===== config.mk =====
export PLATFORM = ihp-sg13g2
export DESIGN_NAME = reaction_game_ctrl
export DESIGN_NICKNAME = d
export VERILOG_FILES = /design/src/rtl/reaction_pkg.sv /design/src/rtl/bcd2_counter.sv /design/src/rtl/reaction_game_ctrl.sv
export SDC_FILE = /design/constraint.sdc
export NUM_CORES = 1
export LEC_CHECK = 0
export BUFFER_PORTS_ARGS = -buffer_cell sg13g2_buf_2
export CELL_PAD_IN_SITES_DETAIL_PLACEMENT = 1
export CELL_PAD_IN_SITES_GLOBAL_PLACEMENT = 1
export CORE_MARGIN = 24
export CORE_UTILIZATION = 29
export CTS_BUF_LIST = sg13g2_buf_8
export DETAILED_ROUTE_END_ITERATION = 10
export GPL_TIMING_DRIVEN = 0
export PLACE_DENSITY_LB_ADDON = 0.2
export SLEW_MARGIN = 15
export SYNTH_ARGS = -nofsm -noshare
export SYNTH_HDL_FRONTEND = slang
export SYNTH_SLANG_ARGS = --single-unit

===== constraint.sdc =====
create_clock -name clk -period 1 [get_ports clk]
set_input_delay 0.05 -clock clk [delete_from_list [all_inputs] [get_ports clk]]
set_output_delay 0.05 -clock clk [all_outputs]
set_load 0.05 [all_outputs]

===== src/rtl/reaction_pkg.sv =====
// Shared types and constants for the reaction-timer game sequencer.
package reaction_pkg;

  typedef enum logic [1:0] {
    START  = 2'd0,
    READY  = 2'd1,
    PLAY   = 2'd2,
    FINISH = 2'd3
  } state_t;

  localparam logic [3:0]  BLANK     = 4'hF;
  localparam logic [15:0] LFSR_SEED = 16'hACE1;
  // Galois mask for x^16 + x^14 + x^13 + x^11 (right-shifting form)
  localparam logic [15:0] LFSR_TAPS = 16'hB400;

  function automatic logic [15:0] lfsr_next(input logic [15:0] s);
    return {1'b0, s[15:1]} ^ (s[0] ? LFSR_TAPS : '0);
  endfunction

endpackage


===== src/rtl/bcd2_counter.sv =====
// Two-digit BCD up-counter, synchronous clear, saturating at 99.
module bcd2_counter (
  input  logic       clk,
  input  logic       reset,
  input  logic       clr,
  input  logic       inc,
  output logic [3:0] tens,
  output logic [3:0] ones,
  output logic       at_max
);

  logic [3:0] tens_q, tens_d;
  logic [3:0] ones_q, ones_d;

  always_comb begin
    tens_d = tens_q;
    ones_d = ones_q;
    if (clr) begin
      tens_d = '0;
      ones_d = '0;
    end else if (inc && !at_max) begin
      if (ones_q == 4'd9) begin
        ones_d = '0;
        tens_d = tens_q + 4'd1;
      end else begin
        ones_d = ones_q + 4'd1;
      end
    end
  end

  always_ff @(posedge clk or posedge reset) begin
    if (reset) begin
      tens_q <= '0;
      ones_q <= '0;
    end else begin
      tens_q <= tens_d;
      ones_q <= ones_d;
    end
  end

  assign tens   = tens_q;
  assign ones   = ones_q;
  assign at_max = (tens_q == 4'd9) && (ones_q == 4'd9);

endmodule


===== src/rtl/reaction_game_ctrl.sv =====
// Reaction-timer game sequencer: button sync/edge, LFSR delay, BCD reaction count.
// Optional best-time register enabled by defining REACTION_BEST_EN.
module reaction_game_ctrl
  import reaction_pkg::*;
#(
  parameter int unsigned MIN_DELAY_TICKS = 10,
  parameter int unsigned DELAY_BITS      = 5
) (
  input  logic       clk,
  input  logic       reset,
  input  logic       tick,
  input  logic       btn,
  output logic [3:0] tens,
  output logic [3:0] ones,
  output logic [1:0] state,
  output logic       go,
  output logic       false_start,
  output logic       timeout,
  output logic [3:0] best_tens,
  output logic [3:0] best_ones
);

  state_t      state_q, state_d;
  logic [7:0]  wait_q, wait_d;
  logic        fs_q, fs_d;
  logic        to_q, to_d;
  logic [15:0] lfsr_q;
  logic        sync1_q, sync2_q, prev_q, press_q;
  logic        cnt_clr, cnt_inc, cnt_max;
  logic [3:0]  cnt_tens, cnt_ones;
  logic [7:0]  wait_load;

  // press is registered so it lands one cycle after the edge detector sees the rise
  always_ff @(posedge clk or posedge reset) begin
    if (reset) begin
      sync1_q <= 1'b0;
      sync2_q <= 1'b0;
      prev_q  <= 1'b0;
      press_q <= 1'b0;
      lfsr_q  <= LFSR_SEED;
    end else begin
      sync1_q <= btn;
      sync2_q <= sync1_q;
      prev_q  <= sync2_q;
      press_q <= sync2_q & ~prev_q;
      lfsr_q  <= lfsr_next(lfsr_q);
    end
  end

  assign wait_load = 8'(MIN_DELAY_TICKS) + 8'(lfsr_q[DELAY_BITS-1:0]);

  always_comb begin
    state_d = state_q;
    wait_d  = wait_q;
    fs_d    = fs_q;
    to_d    = to_q;
    cnt_clr = 1'b0;
    cnt_inc = 1'b0;
    unique case (state_q)
      START: begin
        cnt_clr = 1'b1;
        if (press_q) begin
          wait_d  = wait_load;
          state_d = READY;
        end
      end
      READY: begin
        if (press_q) begin
          fs_d    = 1'b1;
          state_d = FINISH;
        end else if (tick) begin
          wait_d = wait_q - 8'd1;
          if (wait_q == 8'd1) begin
            cnt_clr = 1'b1;
            state_d = PLAY;
          end
        end
      end
      PLAY: begin
        if (press_q) begin
          state_d = FINISH;
        end else if (tick) begin
          if (cnt_max) begin
            to_d    = 1'b1;
            state_d = FINISH;
          end else begin
            cnt_inc = 1'b1;
          end
        end
      end
      FINISH: begin
        if (press_q) begin
          fs_d    = 1'b0;
          to_d    = 1'b0;
          state_d = START;
        end
      end
      default: state_d = START;
    endcase
  end

  always_ff @(posedge clk or posedge reset) begin
    if (reset) begin
      state_q <= START;
      wait_q  <= '0;
      fs_q    <= 1'b0;
      to_q    <= 1'b0;
    end else begin
      state_q <= state_d;
      wait_q  <= wait_d;
      fs_q    <= fs_d;
      to_q    <= to_d;
    end
  end

  bcd2_counter u_count (
    .clk    (clk),
    .reset  (reset),
    .clr    (cnt_clr),
    .inc    (cnt_inc),
    .tens   (cnt_tens),
    .ones   (cnt_ones),
    .at_max (cnt_max)
  );

  assign state       = state_q;
  assign go          = (state_q == PLAY);
  assign false_start = fs_q;
  assign timeout     = to_q;
  assign tens        = (state_q == START || state_q == READY) ? BLANK : cnt_tens;
  assign ones        = (state_q == START || state_q == READY) ? BLANK : cnt_ones;

`ifdef REACTION_BEST_EN
  logic [7:0] best_q;
  logic       best_upd;

  // only a press out of PLAY is a valid time; false starts and timeouts never qualify
  assign best_upd = (state_q == PLAY) && press_q;

  always_ff @(posedge clk or posedge reset) begin
    if (reset) begin
      best_q <= 8'h99;
    end else if (best_upd && ({cnt_tens, cnt_ones} < best_q)) begin
      best_q <= {cnt_tens, cnt_ones};
    end
  end

  assign best_tens = best_q[7:4];
  assign best_ones = best_q[3:0];
`else
  assign best_tens = BLANK;
  assign best_ones = BLANK;
`endif

endmodule


==> metrics.md, run 1 <==
| Metric | Value |
|---|---|
| Clock Path Buffers | `2` |
| R2R Path End | `u_count.tens[2]$_DFFE_PP0P_` |
| Clock Tree Root | `buf_8` |
| Cell count after synthesis | `199` |
| Final worst slack | `-0.0267 ns` |
| GRT Total Usage | `4.25%` |
| YS warnings | `1` |
| Routed via count | `1,619` |
| Post-route ant nets | `0` |
| H-tree depth | `3` |
| Final wirelength | `7280 um` |
| Rel. slew slack | `89.9%` |
| Register area share after synthesis | `57.4%` |
| Placer congestion estimate | `0.461` |
| Fmax achieved | `0.974 GHz` |
| Ant diodes | `0` |
| Reg-to-Reg Start | `press_q$_DFF_PP0_` |
| Mapped Avg Cell Area | `17.2 um^2` |
| CTS tree | `built` |
| Row count | `28` |
| Metal4 wire length | `41 um` |
| Remaining global-route overflow | `0` |
| Starting Density | `29.7%` |
| Routed Metal3 length | `3410 um` |
| Yosys cell types | `30` |
| Total die area | `24,500 um^2` |
| CP max FO | `5` |
| Yosys reg bits | `40` |
| HP Class | `primary input to flop` |
| P per Cell Area | `1310 nW/um^2` |
| Post-DP HPWL | `4900 um` |
| Period utilisation layout | `103%` |
| CP Launch Type | `flop` |
| Die X | `157 um` |
| Setup Skew | `0.00406 ns` |
| Total CTS buffers | `9` |
| Failing checks | `negative setup slack` |
| Clock transition at the registers of the reported paths | `0.03 ns` |
| Highest routed layer | `Metal4` |
| Post-DR wirelength/cell | `26.3 um` |
| Worst EP arrival | `1.07 ns` |
| Die Y-Extent | `157 um` |
| Crit-path slowest cell | `dfrbpq_2` |
| Crit. End Element | `flop` |
| Reg2Reg Depth | `6` |
| Max-fanout violation count | `0` |
| Layout area overhead | `33.5%` |
| DRT Pass-1 Iters | `4` |
| Setup-failing EPs final | `4` |
| First-pass GRT wire length | `11,600 um` |
| Type of the worst setup path | `flop to flop` |
| Vias in the first global route | `1,768` |
| Leakage | `440 nW` |
| CP startpoint | `press_q$_DFF_PP0_` |
| Core area | `11,500 um^2` |
| CP peak stage delay | `0.20 ns` |
| VDD IR-drop max | `21.8 mV` |
| Nets | `276` |
| Vias per cell | `5.84` |
| Worst path cell trace | `nand3b_1, buf_1, or4_1, buf_4, o21ai_1, a21oi_1` |
| Final Max Slew Viols | `0` |
| Final hold violations | `0` |
| Count of max-cap constraint violations | `0` |
| Initial antenna violation count | `0` |
| Largest net degree at the start of global routing | `9` |
| Setup crit end | `u_count.tens[2]$_DFFE_PP0P_` |
| Initial DRC Count | `56` |
| RSZ-0062 raised after global routing | `true` |
| Required @ worst endpoint | `1.05 ns` |
| DRC viols | `0` |
| Clk Latency, worst-skew pair | `0.17 ns` |
| Status | `complete, but fails checks` |
| Number of port buffers | `16` |
| Share of cells above drive strength 1 | `23.1%` |
| # IOs | `25` |
| Hold WS | `0.116 ns` |
| Setup TNS | `-0.0710 ns` |
| Metal2 WL | `3830 um` |
| Tapcells | `0` |
| Synthesized area | `3410 um^2` |
| Setup slack, reg-to-reg | `-0.03 ns` |
| Slew at the pin with the worst max-slew slack | `0.252 ns` |
| Post-route minimum period | `1.03 ns` |
| CTS sink cnt | `40` |
==> state kept, by name, summed over array words and instances (netlist names) <==
register and cells:
lfsr_q 16, wait_q 8, u_count.ones 4, u_count.tens 4, state 2, false_start 1
press_q 1, prev_q 1, sync1_q 1, sync2_q 1, timeout 1
==> repair_timing <==
| action | CTS | global route |
|---|---|---|
| setup endpoints to repair | 30 | 23 |
| endpoints found under the hold margin | 1 | 0 |
| setup buffers | 18 | 9 |
| hold buffers | 1 | 0 |
| pin swaps | 10 | 11 |
| gates resized for setup | 32 | 22 |
==> metrics by stage <==
stage          cells  util, %  power (mW)  setup slack [ns]  cell area, um^2
6_report         277     39.7        5.96           -0.0267             4560
5_1_grt          277     39.7        6.26            -0.119             4560
4_1_cts          268     37.6        5.66        -0.0000455             4310
3_5_place_dp     233     32.2        4.12            -0.230             3690
3_3_place_gp     222     31.5        4.07            -0.363             3610
2_1_floorplan    206        -        3.62           -0.0439             3470
==> cells by family (layout without fill, tap and decap cells) <==
family,after synthesis,count (layout),share of synthesized area (%)
and+or+nand+nor,78,78,20.9
AOI/OAI and AO/OA,42,42,12.3
DFF,40,40,57.4
buffers and inverters,30,101,5.53
xor gates and xnor gates,6,6,2.55
muxes,2,2,1.06
other,1,8,0.213
==> how the worst min path moves through the flow <==
stage | from | endpoint | slack (ns) | cells after the start
after floorplan | btn | sync1_q$_DFF_PP0_ | 0.08 | 0
after global placement | btn | sync1_q$_DFF_PP0_ | 0.14 | 1
after detailed placement | btn | sync1_q$_DFF_PP0_ | 0.14 | 1
after CTS | tick | u_count.ones[0]$_DFFE_PP0P_ | 0.11 | 3
after global routing | tick | state[0]$_DFFE_PP0P_ | 0.12 | 3
final | tick | state[0]$_DFFE_PP0P_ | 0.12 | 3
==> layer usage <==
| layer | track usage [%] | vias to the layer above |
|---|---|---|
| Metal5 | 0 | - |
| Metal4 | 0.0752 | 0 |
| Metal3 | 7.05 | 14 |
| Metal2 | 10.2 | 754 |
| Metal1 | - | 851 |
==> worst max-delay path: cells and delay by family (launching register included) <==
family                 cells  cell delay, ns
AO/OA/AOI/OAI              2            0.16
AND/OR/NAND/NOR            2            0.35
flip-flops                 1            0.20
buffers and inverters      2            0.20
==> Yosys cell counts (all sizes together) <==
master,number,area [um^2]
or4,1,14.5
dfrbpq,40,1960
or2,2,18.1
a21o,6,76.2
nor4,5,54.4
a22oi,4,43.4
buf,12,90.7
mux2,2,36.3
xnor2,3,43.5
xor2,3,43.5
and2,1,9.07
nand3b,2,25.4
inv,18,98.0
nand2,14,102
nand3,6,54.4
nor3,7,70.8
and4,1,14.5
tiehi,1,7.26
a221oi,1,14.5
nor2,12,87.1
or3,2,25.4
nand2b,12,109
and3,1,12.7
o21ai,17,154
nand4,5,54.4
nor2b,7,63.5
a21oi,14,132
==> report_power, final <==
part | internal, mW | total (mW) | switching, mW
clock | 0.682 | 1.13 | 0.445
combinational | 1.02 | 2.24 | 1.23
sequential | 2.44 | 2.59 | 0.153
total | 4.13 | 5.96 | 1.83
==> layout by cell type, fill, tap and decap left out, drive strengths merged <==
cell type    synthesis  final
and3                 1      1
mux2                 2      2
a221oi               1      1
nor4                 5      5
nand4                5      5
or2                  2      2
o21ai               17     17
nor3                 7      7
nand3b               2      2
a21oi               14     14
nand3                6      6
nand2b              12     12
inv                 18     25
and2                 1      1
dfrbpq              40     40
buf                 12     75
or4                  1      1
nor2                12     12
tiehi                1      8
a21o                 6      6
or3                  2      2
and4                 1      1
xnor2                3      3
nor2b                7      7
nand2               14     14
dlygate4sd3          0      1
xor2                 3      3
a22oi                4      4
==> layout make-up <==
cell class	count	area (um^2)
Timing Repair Buffer	55	700
Clock inverter	7	38.1
Tie cell	8	58.1
Buffer	12	122
Clock buffer	9	212
Fill cell	794	6920
Multi-Input combinational cell	128	1360
Sequential cell	40	1970
Inverter	18	98.0
No activity file was read; power rests on OpenSTA's default activity.
==> inputs of run 2 (changes only) <==
- SKIP_LAST_GASP: not set -> 1
==> run 2 against run 1 <==
Compared with the run above:
- the flow still finishes with violations (negative setup slack)
- clock power hardly changed
- hold slack worse by 0.0023 ns
- non-clock buffer count unchanged
- sequential share of layout area did not move
- die area unchanged
- sequential power about the same
- highest routed layer unchanged
==> metrics.md, run 2 (synthesis results as in run 1) <==
| Metric | Value |
|---|---|
| Status | `complete, but fails checks (unchanged)` |
| Post-route minimum period | `1.03 ns (about the same)` |
| Clock transition at the registers of the reported paths | `0.03 ns (about the same)` |
| CP Launch Type | `flop (unchanged)` |
| CP bufs+invs | `2 (unchanged)` |
| Layout area overhead | `33.5% (unchanged)` |
| Crit. End Element | `flop (unchanged)` |
| Hold WS | `0.114 ns (was 0.116 ns)` |
| Routed Metal3 length | `3420 um (was 3410 um)` |
| Metal4 wire length | `45 um (was 41 um)` |
| Most common cell after layout, fill and taps aside | `dfrbpq_1 (unchanged)` |
| Top reg by flops | `lfsr_q (unchanged)` |
| Setup Skew | `0.00384 ns (was 0.00406 ns)` |
| Worst path cell trace | `nand3b_1, buf_1, or4_1, buf_4, o21ai_1, a21oi_1 (unchanged)` |
| Max-fanout violation count | `0 (unchanged)` |
| Die X | `157 um (unchanged)` |
| Setup-failing EPs final | `4 (unchanged)` |
| Max reg flops | `16 (unchanged)` |
| Ant diodes | `0 (unchanged)` |
| Delay-heaviest family, CP | `simple AND/OR/NAND/NOR gates (unchanged)` |
| Share of cells above drive strength 1 | `23.1% (unchanged)` |
| Crit-path slowest cell | `dfrbpq_2 (unchanged)` |
| Clk Latency, worst-skew pair | `0.17 ns (about the same)` |
| P per Cell Area | `1310 nW/um^2 (about the same)` |
| H-tree depth | `3 (unchanged)` |
| DRC viols | `0 (unchanged)` |
| Total die area | `24,500 um^2 (unchanged)` |
| Worst EP arrival | `1.08 ns (was 1.07 ns)` |
| Nets | `276 (unchanged)` |
| CP max FO | `5 (unchanged)` |
| Final wirelength | `7300 um (was 7280 um)` |
| Post-DP HPWL | `4900 um (unchanged)` |
| Leakage | `440 nW (about the same)` |
| Clock Tree Root | `buf_8 (unchanged)` |
| Placed cell area | `3690 um^2 (unchanged)` |
| Initial DRC Count | `58 (was 56)` |
| Final Max Slew Viols | `0 (unchanged)` |
| Row count | `28 (unchanged)` |
| Period utilisation layout | `103% (about the same)` |
| GRT Total Usage | `4.25% (unchanged)` |
| GR Util Metal3 | `7.05% (unchanged)` |
| Starting Density | `29.7% (unchanged)` |
| HP Class | `primary input to flop (unchanged)` |
| Slew at the pin with the worst max-slew slack | `0.253 ns (was 0.252 ns)` |
| Core area | `11,500 um^2 (unchanged)` |
| VDD IR-drop max | `21.8 mV (about the same)` |
| Most frequent cells in the layout | `dfrbpq_1, buf_1, inv_1 (unchanged)` |
| First-pass GRT wire length | `11,600 um (unchanged)` |
| Total CTS buffers | `9 (unchanged)` |
| Fmax achieved | `0.970 GHz (was 0.974 GHz)` |
| Setup TNS | `-0.0892 ns (was -0.0710 ns)` |
| Rel. slew slack | `89.9% (about the same)` |
| Post-DR wirelength/cell | `26.4 um (was 26.3 um)` |
| Metal2 Use GR | `10.2% (unchanged)` |
| Routed via count | `1,620 (was 1,619)` |
| # IOs | `25 (unchanged)` |
| Count of max-cap constraint violations | `0 (unchanged)` |
| RSZ-0062 raised after global routing | `true (unchanged)` |
| Required @ worst endpoint | `1.05 ns (about the same)` |
| Clock Path Buffers | `2 (unchanged)` |
| Tapcells | `0 (unchanged)` |
| Filler instances | `794 (unchanged)` |
| Final worst slack | `-0.0308 ns (was -0.0267 ns)` |
| CTS sink cnt | `40 (unchanged)` |
| Type of the worst setup path | `flop to flop (unchanged)` |
| Largest net degree at the start of global routing | `9 (unchanged)` |
| DRT Pass-1 Iters | `4 (unchanged)` |
| CTS tree | `built (unchanged)` |
| Post-route ant nets | `0 (unchanged)` |
| Number of port buffers | `16 (unchanged)` |
| Placer congestion estimate | `0.461 (unchanged)` |
| Failing checks | `negative setup slack (unchanged)` |
| Most Crowded Layer GR | `Metal2 (unchanged)` |
| Metal2 WL | `3840 um (was 3830 um)` |
| CP peak stage delay | `0.20 ns (about the same)` |
| Vias in the first global route | `1,768 (unchanged)` |
| Design Area, Final | `4560 um^2 (unchanged)` |
| Initial antenna violation count | `0 (unchanged)` |
| Multi-input logic area | `1360 um^2 (unchanged)` |
| Metal4 usage in global routing | `0.0752% (unchanged)` |
| Remaining global-route overflow | `0 (unchanged)` |
| Largest regs | `lfsr_q (16), wait_q (8) (unchanged)` |
| Vias per cell | `5.85 (was 5.84)` |
| Die Y-Extent | `157 um (unchanged)` |
| Register area | `1970 um^2 (unchanged)` |
| Final hold violations | `0 (unchanged)` |
==> run 2: routing by layer <==
metal	vias to the layer above	share of wire, %
Metal2	755	53
Metal5	-	0
Metal1	851	-
Metal3	14	47
Metal4	0	0.62
==> run 2: path summary, 6_finish.rpt <==
check                                    start                     endpoint  slack [ns]  cells past startpoint
min                                       tick         state[0]$_DFFE_PP0P_        0.11                      3
max                          press_q$_DFF_PP0_  u_count.tens[2]$_DFFE_PP0P_       -0.03                      6
max in group asynchronous                reset          lfsr_q[7]$_DFF_PP1_        0.15                      5
min in group asynchronous                reset        wait_q[6]$_DFFE_PP0P_        0.17                      2
min reg2reg                lfsr_q[7]$_DFF_PP1_          lfsr_q[6]$_DFF_PP1_        0.19                      0
max reg2reg                  press_q$_DFF_PP0_  u_count.tens[2]$_DFFE_PP0P_       -0.03                      6
==> run 2: cell type report <==
class,count,area share (%)
clock buffer,9,4.66
multi-input combinational,128,29.9
clock inverter,7,0.836
timing repair buffer,55,15.4
buffer,12,2.67
sequential,40,43.2
tie,8,1.27
inverter,18,2.15
==> run 2: report_power, final <==
group / total (mW) / internal (mW) / switching (mW)
Clock: 1.13 / 0.682 / 0.445
Sequential: 2.59 / 2.44 / 0.153
Combinational: 2.24 / 1.02 / 1.22
Total: 5.96 / 4.13 / 1.82
==> run 2: metrics by stage <==
step	cells	total power, mW	setup slack [ns]	util [%]
detailed placement	233	4.12	-0.230	32.2
CTS	268	5.66	-0.0000455	37.6
global placement	222	4.07	-0.363	31.5
floorplan	206	3.62	-0.0439	-
finish	277	5.96	-0.0308	39.7
global route	277	6.26	-0.119	39.7
==> run 2: what timing repair did <==
item,4_1_cts,5_1_grt
resized for setup,32,22
hold buffers,1,0
setup buffers,18,9
hold endpoints to repair,1,0
endpoints found under the setup margin,30,23
pin swaps,10,9
==> run 2: worst min-delay path, cell delays in order <==
cell,delay (ns)
buf_2,0.09
nand2_1,0.04
a221oi_1,0.06
==> inputs of run 3 (changes only) <==
- CORE_MARGIN: 24 -> not set
- clock period: 1 -> 1.27 ns (I/O delays scaled with it)
==> run 3 against run 2 <==
Compared with the run above:
- the run now ends clean
- setup slack gained 0.086 ns
- routed wire length shrank 13%
- total power shrank 31%
- combinational power fell by 46%
- die area decreased by 16%
- clock power shrank 26%
- flip-flop and latch count did not move
- final cell count down 12%
- sequential share of layout area grew 6.2 points
- critical path type unchanged
- largest power group unchanged
==> metrics.md, run 3 (synthesis results as in run 1) <==
| Metric | Value |
|---|---|
| CP max FO | `8 (was 5)` |
| Ant diodes | `0 (unchanged)` |
| Clk Latency, worst-skew pair | `0.17 ns (about the same)` |
| Final wirelength | `6330 um (was 7300 um)` |
| Total CTS buffers | `9 (unchanged)` |
| Most common cell after layout, fill and taps aside | `dfrbpq_1 (unchanged)` |
| Multi-input logic area | `1290 um^2 (was 1360 um^2)` |
| Period utilisation layout | `95.6% (was 103%)` |
| Required @ worst endpoint | `1.31 ns (was 1.05 ns)` |
| Switching power | `1.28 mW (was 1.82 mW)` |
| Type of the worst setup path | `flop to flop (unchanged)` |
| Total die area | `20,600 um^2 (was 24,500 um^2)` |
| Number of port buffers | `16 (unchanged)` |
| Count of max-cap constraint violations | `0 (unchanged)` |
| Post-DP HPWL | `4700 um (was 4900 um)` |
| Layout area overhead | `16.3% (was 33.5%)` |
| Final hold violations | `0 (unchanged)` |
| HP Class | `primary input to flop (unchanged)` |
| Worst EP arrival | `1.26 ns (was 1.08 ns)` |
| Initial DRC Count | `49 (was 58)` |
| DRC viols | `0 (unchanged)` |
| Crit. End Element | `flop (unchanged)` |
| Register area | `1960 um^2 (was 1970 um^2)` |
| Max-fanout violation count | `0 (unchanged)` |
| Sw Share | `31.2% (was 30.6%)` |
| Post-CTS Setup Bufs | `0 (was 18)` |
| Starting Density | `29.9% (was 29.7%)` |
| H-tree depth | `3 (unchanged)` |
| DRT Pass-1 Iters | `4 (unchanged)` |
| Share of cells above drive strength 1 | `15.6% (was 23.1%)` |
| Setup slack, reg-to-reg | `0.06 ns (was -0.03 ns)` |
| Routed via count | `1,482 (was 1,620)` |
| Top reg by flops | `lfsr_q (unchanged)` |
| Vias per cell | `6.07 (was 5.85)` |
| Worst Hold Launch | `tick (unchanged)` |
| Final Max Slew Viols | `0 (unchanged)` |
| Most frequent cells in the layout | `dfrbpq_1, buf_2, inv_1, buf_1, o21ai_1 (was dfrbpq_1, buf_1, inv_1)` |
| R2R Path End | `u_count.tens[3]$_DFFE_PP0P_ (was u_count.tens[2]$_DFFE_PP0P_)` |
| Placer congestion estimate | `0.469 (was 0.461)` |
| RSZ-0062 raised after global routing | `true (unchanged)` |
| Combinational Power Share | `29.6% (was 37.6%)` |
| Status | `complete, no violations (was complete, but fails checks)` |
| Reg2Reg Depth | `4 (was 6)` |
| Die X | `144 um (was 157 um)` |
| Rel. slew slack | `89.4% (was 89.9%)` |
| Initial antenna violation count | `0 (unchanged)` |
| Clock Path Buffers | `2 (unchanged)` |
| Hold WS | `0.135 ns (was 0.114 ns)` |
| Final core utilization | `34.7% (was 39.7%)` |
| Fmax achieved | `0.823 GHz (was 0.970 GHz)` |
| Vias in the first global route | `1,681 (was 1,768)` |
| GRT Total Usage | `4.69% (was 4.25%)` |
| Clock Tree Root | `buf_8 (unchanged)` |
| CTS tree | `built (unchanged)` |
| Setup-failing EPs final | `0 (was 4)` |
| P per Cell Area | `1030 nW/um^2 (was 1310 nW/um^2)` |
| CTS sink cnt | `40 (unchanged)` |
| Nets | `250 (was 276)` |
| VDD IR-drop max | `15.3 mV (was 21.8 mV)` |
| First-pass GRT wire length | `10,400 um (was 11,600 um)` |
| Setup Skew | `0.00476 ns (was 0.00384 ns)` |
| Leakage | `464 nW (was 440 nW)` |
| Filler instances | `819 (was 794)` |
| Clock share of power | `20.5% (was 18.9%)` |
| Largest regs | `lfsr_q (16), wait_q (8) (unchanged)` |
| Max reg flops | `16 (unchanged)` |
| Remaining global-route overflow | `0 (unchanged)` |
| Post-route ant nets | `0 (unchanged)` |
| Hold path depth | `3 (unchanged)` |
| Share of total power in sequential cells | `49.9% (was 43.5%)` |
| Clock transition at the registers of the reported paths | `0.03 ns (about the same)` |
| Post-DR wirelength/cell | `25.9 um (was 26.4 um)` |
| Tapcells | `0 (unchanged)` |
| CP Launch Type | `flop (unchanged)` |
| Post-route minimum period | `1.21 ns (was 1.03 ns)` |
| # IOs | `25 (unchanged)` |
| Row count | `28 (unchanged)` |
| Die Y-Extent | `144 um (was 157 um)` |
| Int Power | `2.81 mW (was 4.13 mW)` |
| Worst Hold Endpoint | `u_count.ones[0]$_DFFE_PP0P_ (was state[0]$_DFFE_PP0P_)` |
| Core area | `11,400 um^2 (was 11,500 um^2)` |
| Largest net degree at the start of global routing | `9 (unchanged)` |
| Slew at the pin with the worst max-slew slack | `0.266 ns (was 0.253 ns)` |
| Reg-to-Reg Start | `press_q$_DFF_PP0_ (unchanged)` |
==> run 3: cell types whose count changed in the layout (fill, tap and decap cells not counted), sizes merged <==
cell,previous run,this run
inv,25,18
buf,75,49
==> run 3: worst max-delay path by stage <==
stage,to,cells after the start,start
floorplan,u_count.tens[3]$_DFFE_PP0P_,4,state[1]$_DFFE_PP0P_
global placement,lfsr_q[2]$_DFF_PP0_,2,reset
detailed placement,lfsr_q[6]$_DFF_PP1_,6,reset
CTS,wait_q[5]$_DFFE_PP0P_,6,state[0]$_DFFE_PP0P_
global route,u_count.tens[3]$_DFFE_PP0P_,4,press_q$_DFF_PP0_
finish,u_count.tens[3]$_DFFE_PP0P_,4,press_q$_DFF_PP0_
==> run 3: layout make-up <==
| cell class | instances | area share (%) |
|---|---|---|
| tie cells | 8 | 1.46 |
| inverters | 18 | 2.47 |
| multi-input cells | 128 | 32.5 |
| clock buffers | 9 | 5.34 |
| flip-flops and latches | 40 | 49.4 |
| repair buffers | 29 | 6.53 |
| plain buffers | 12 | 2.33 |
==> run 3: repair_timing <==
item | 4_1_cts | 5_1_grt
hold buffers | 1 | 0
hold endpoints to repair | 1 | 0
resized for setup | 2 | 8
endpoints found under the setup margin | 7 | 17
gates cloned | 0 | 0
==> run 3: stage by stage <==
step / cell area [um^2] / std cells / total power, mW / setup TNS, ns / setup slack (ns)
after floorplan: 3470 / 206 / 2.84 / 0 / 0.127
after global placement: 3610 / 222 / 3.19 / -4.30 / -0.120
after detailed placement: 3700 / 234 / 3.23 / -0.540 / -0.0686
after CTS: 3930 / 244 / 4.10 / 0 / 0.000365
after global routing: 3970 / 244 / 4.30 / -0.0149 / -0.0149
final: 3970 / 244 / 4.09 / 0 / 0.0553
==> run 3: power by group through the flow <==
stage / Sequential (mW) / Combinational [mW] / Clock [mW]
floorplan: 2.08 / 0.756 / 0
global placement: 2.05 / 1.14 / 0
detailed placement: 2.05 / 1.18 / 0
CTS: 2.04 / 1.19 / 0.864
global route: 2.06 / 1.33 / 0.914
finish: 2.04 / 1.21 / 0.841
==> run 3: worst max-delay path, cell delays in order (launching register included) <==
cell	delay (ns)
dfrbpq_1	0.25
nand3b_1	0.27
or4_1	0.33
or3_1	0.17
a21oi_1	0.07
==> run 3: layer usage <==
metal / routed length [um] / up-vias / track usage (%)
Metal1: - / 790 / -
Metal2: 3170 / 688 / 10.8
Metal3: 3140 / 4 / 8.24
Metal4: 14 / 0 / 0
Metal5: 0 / - / 0
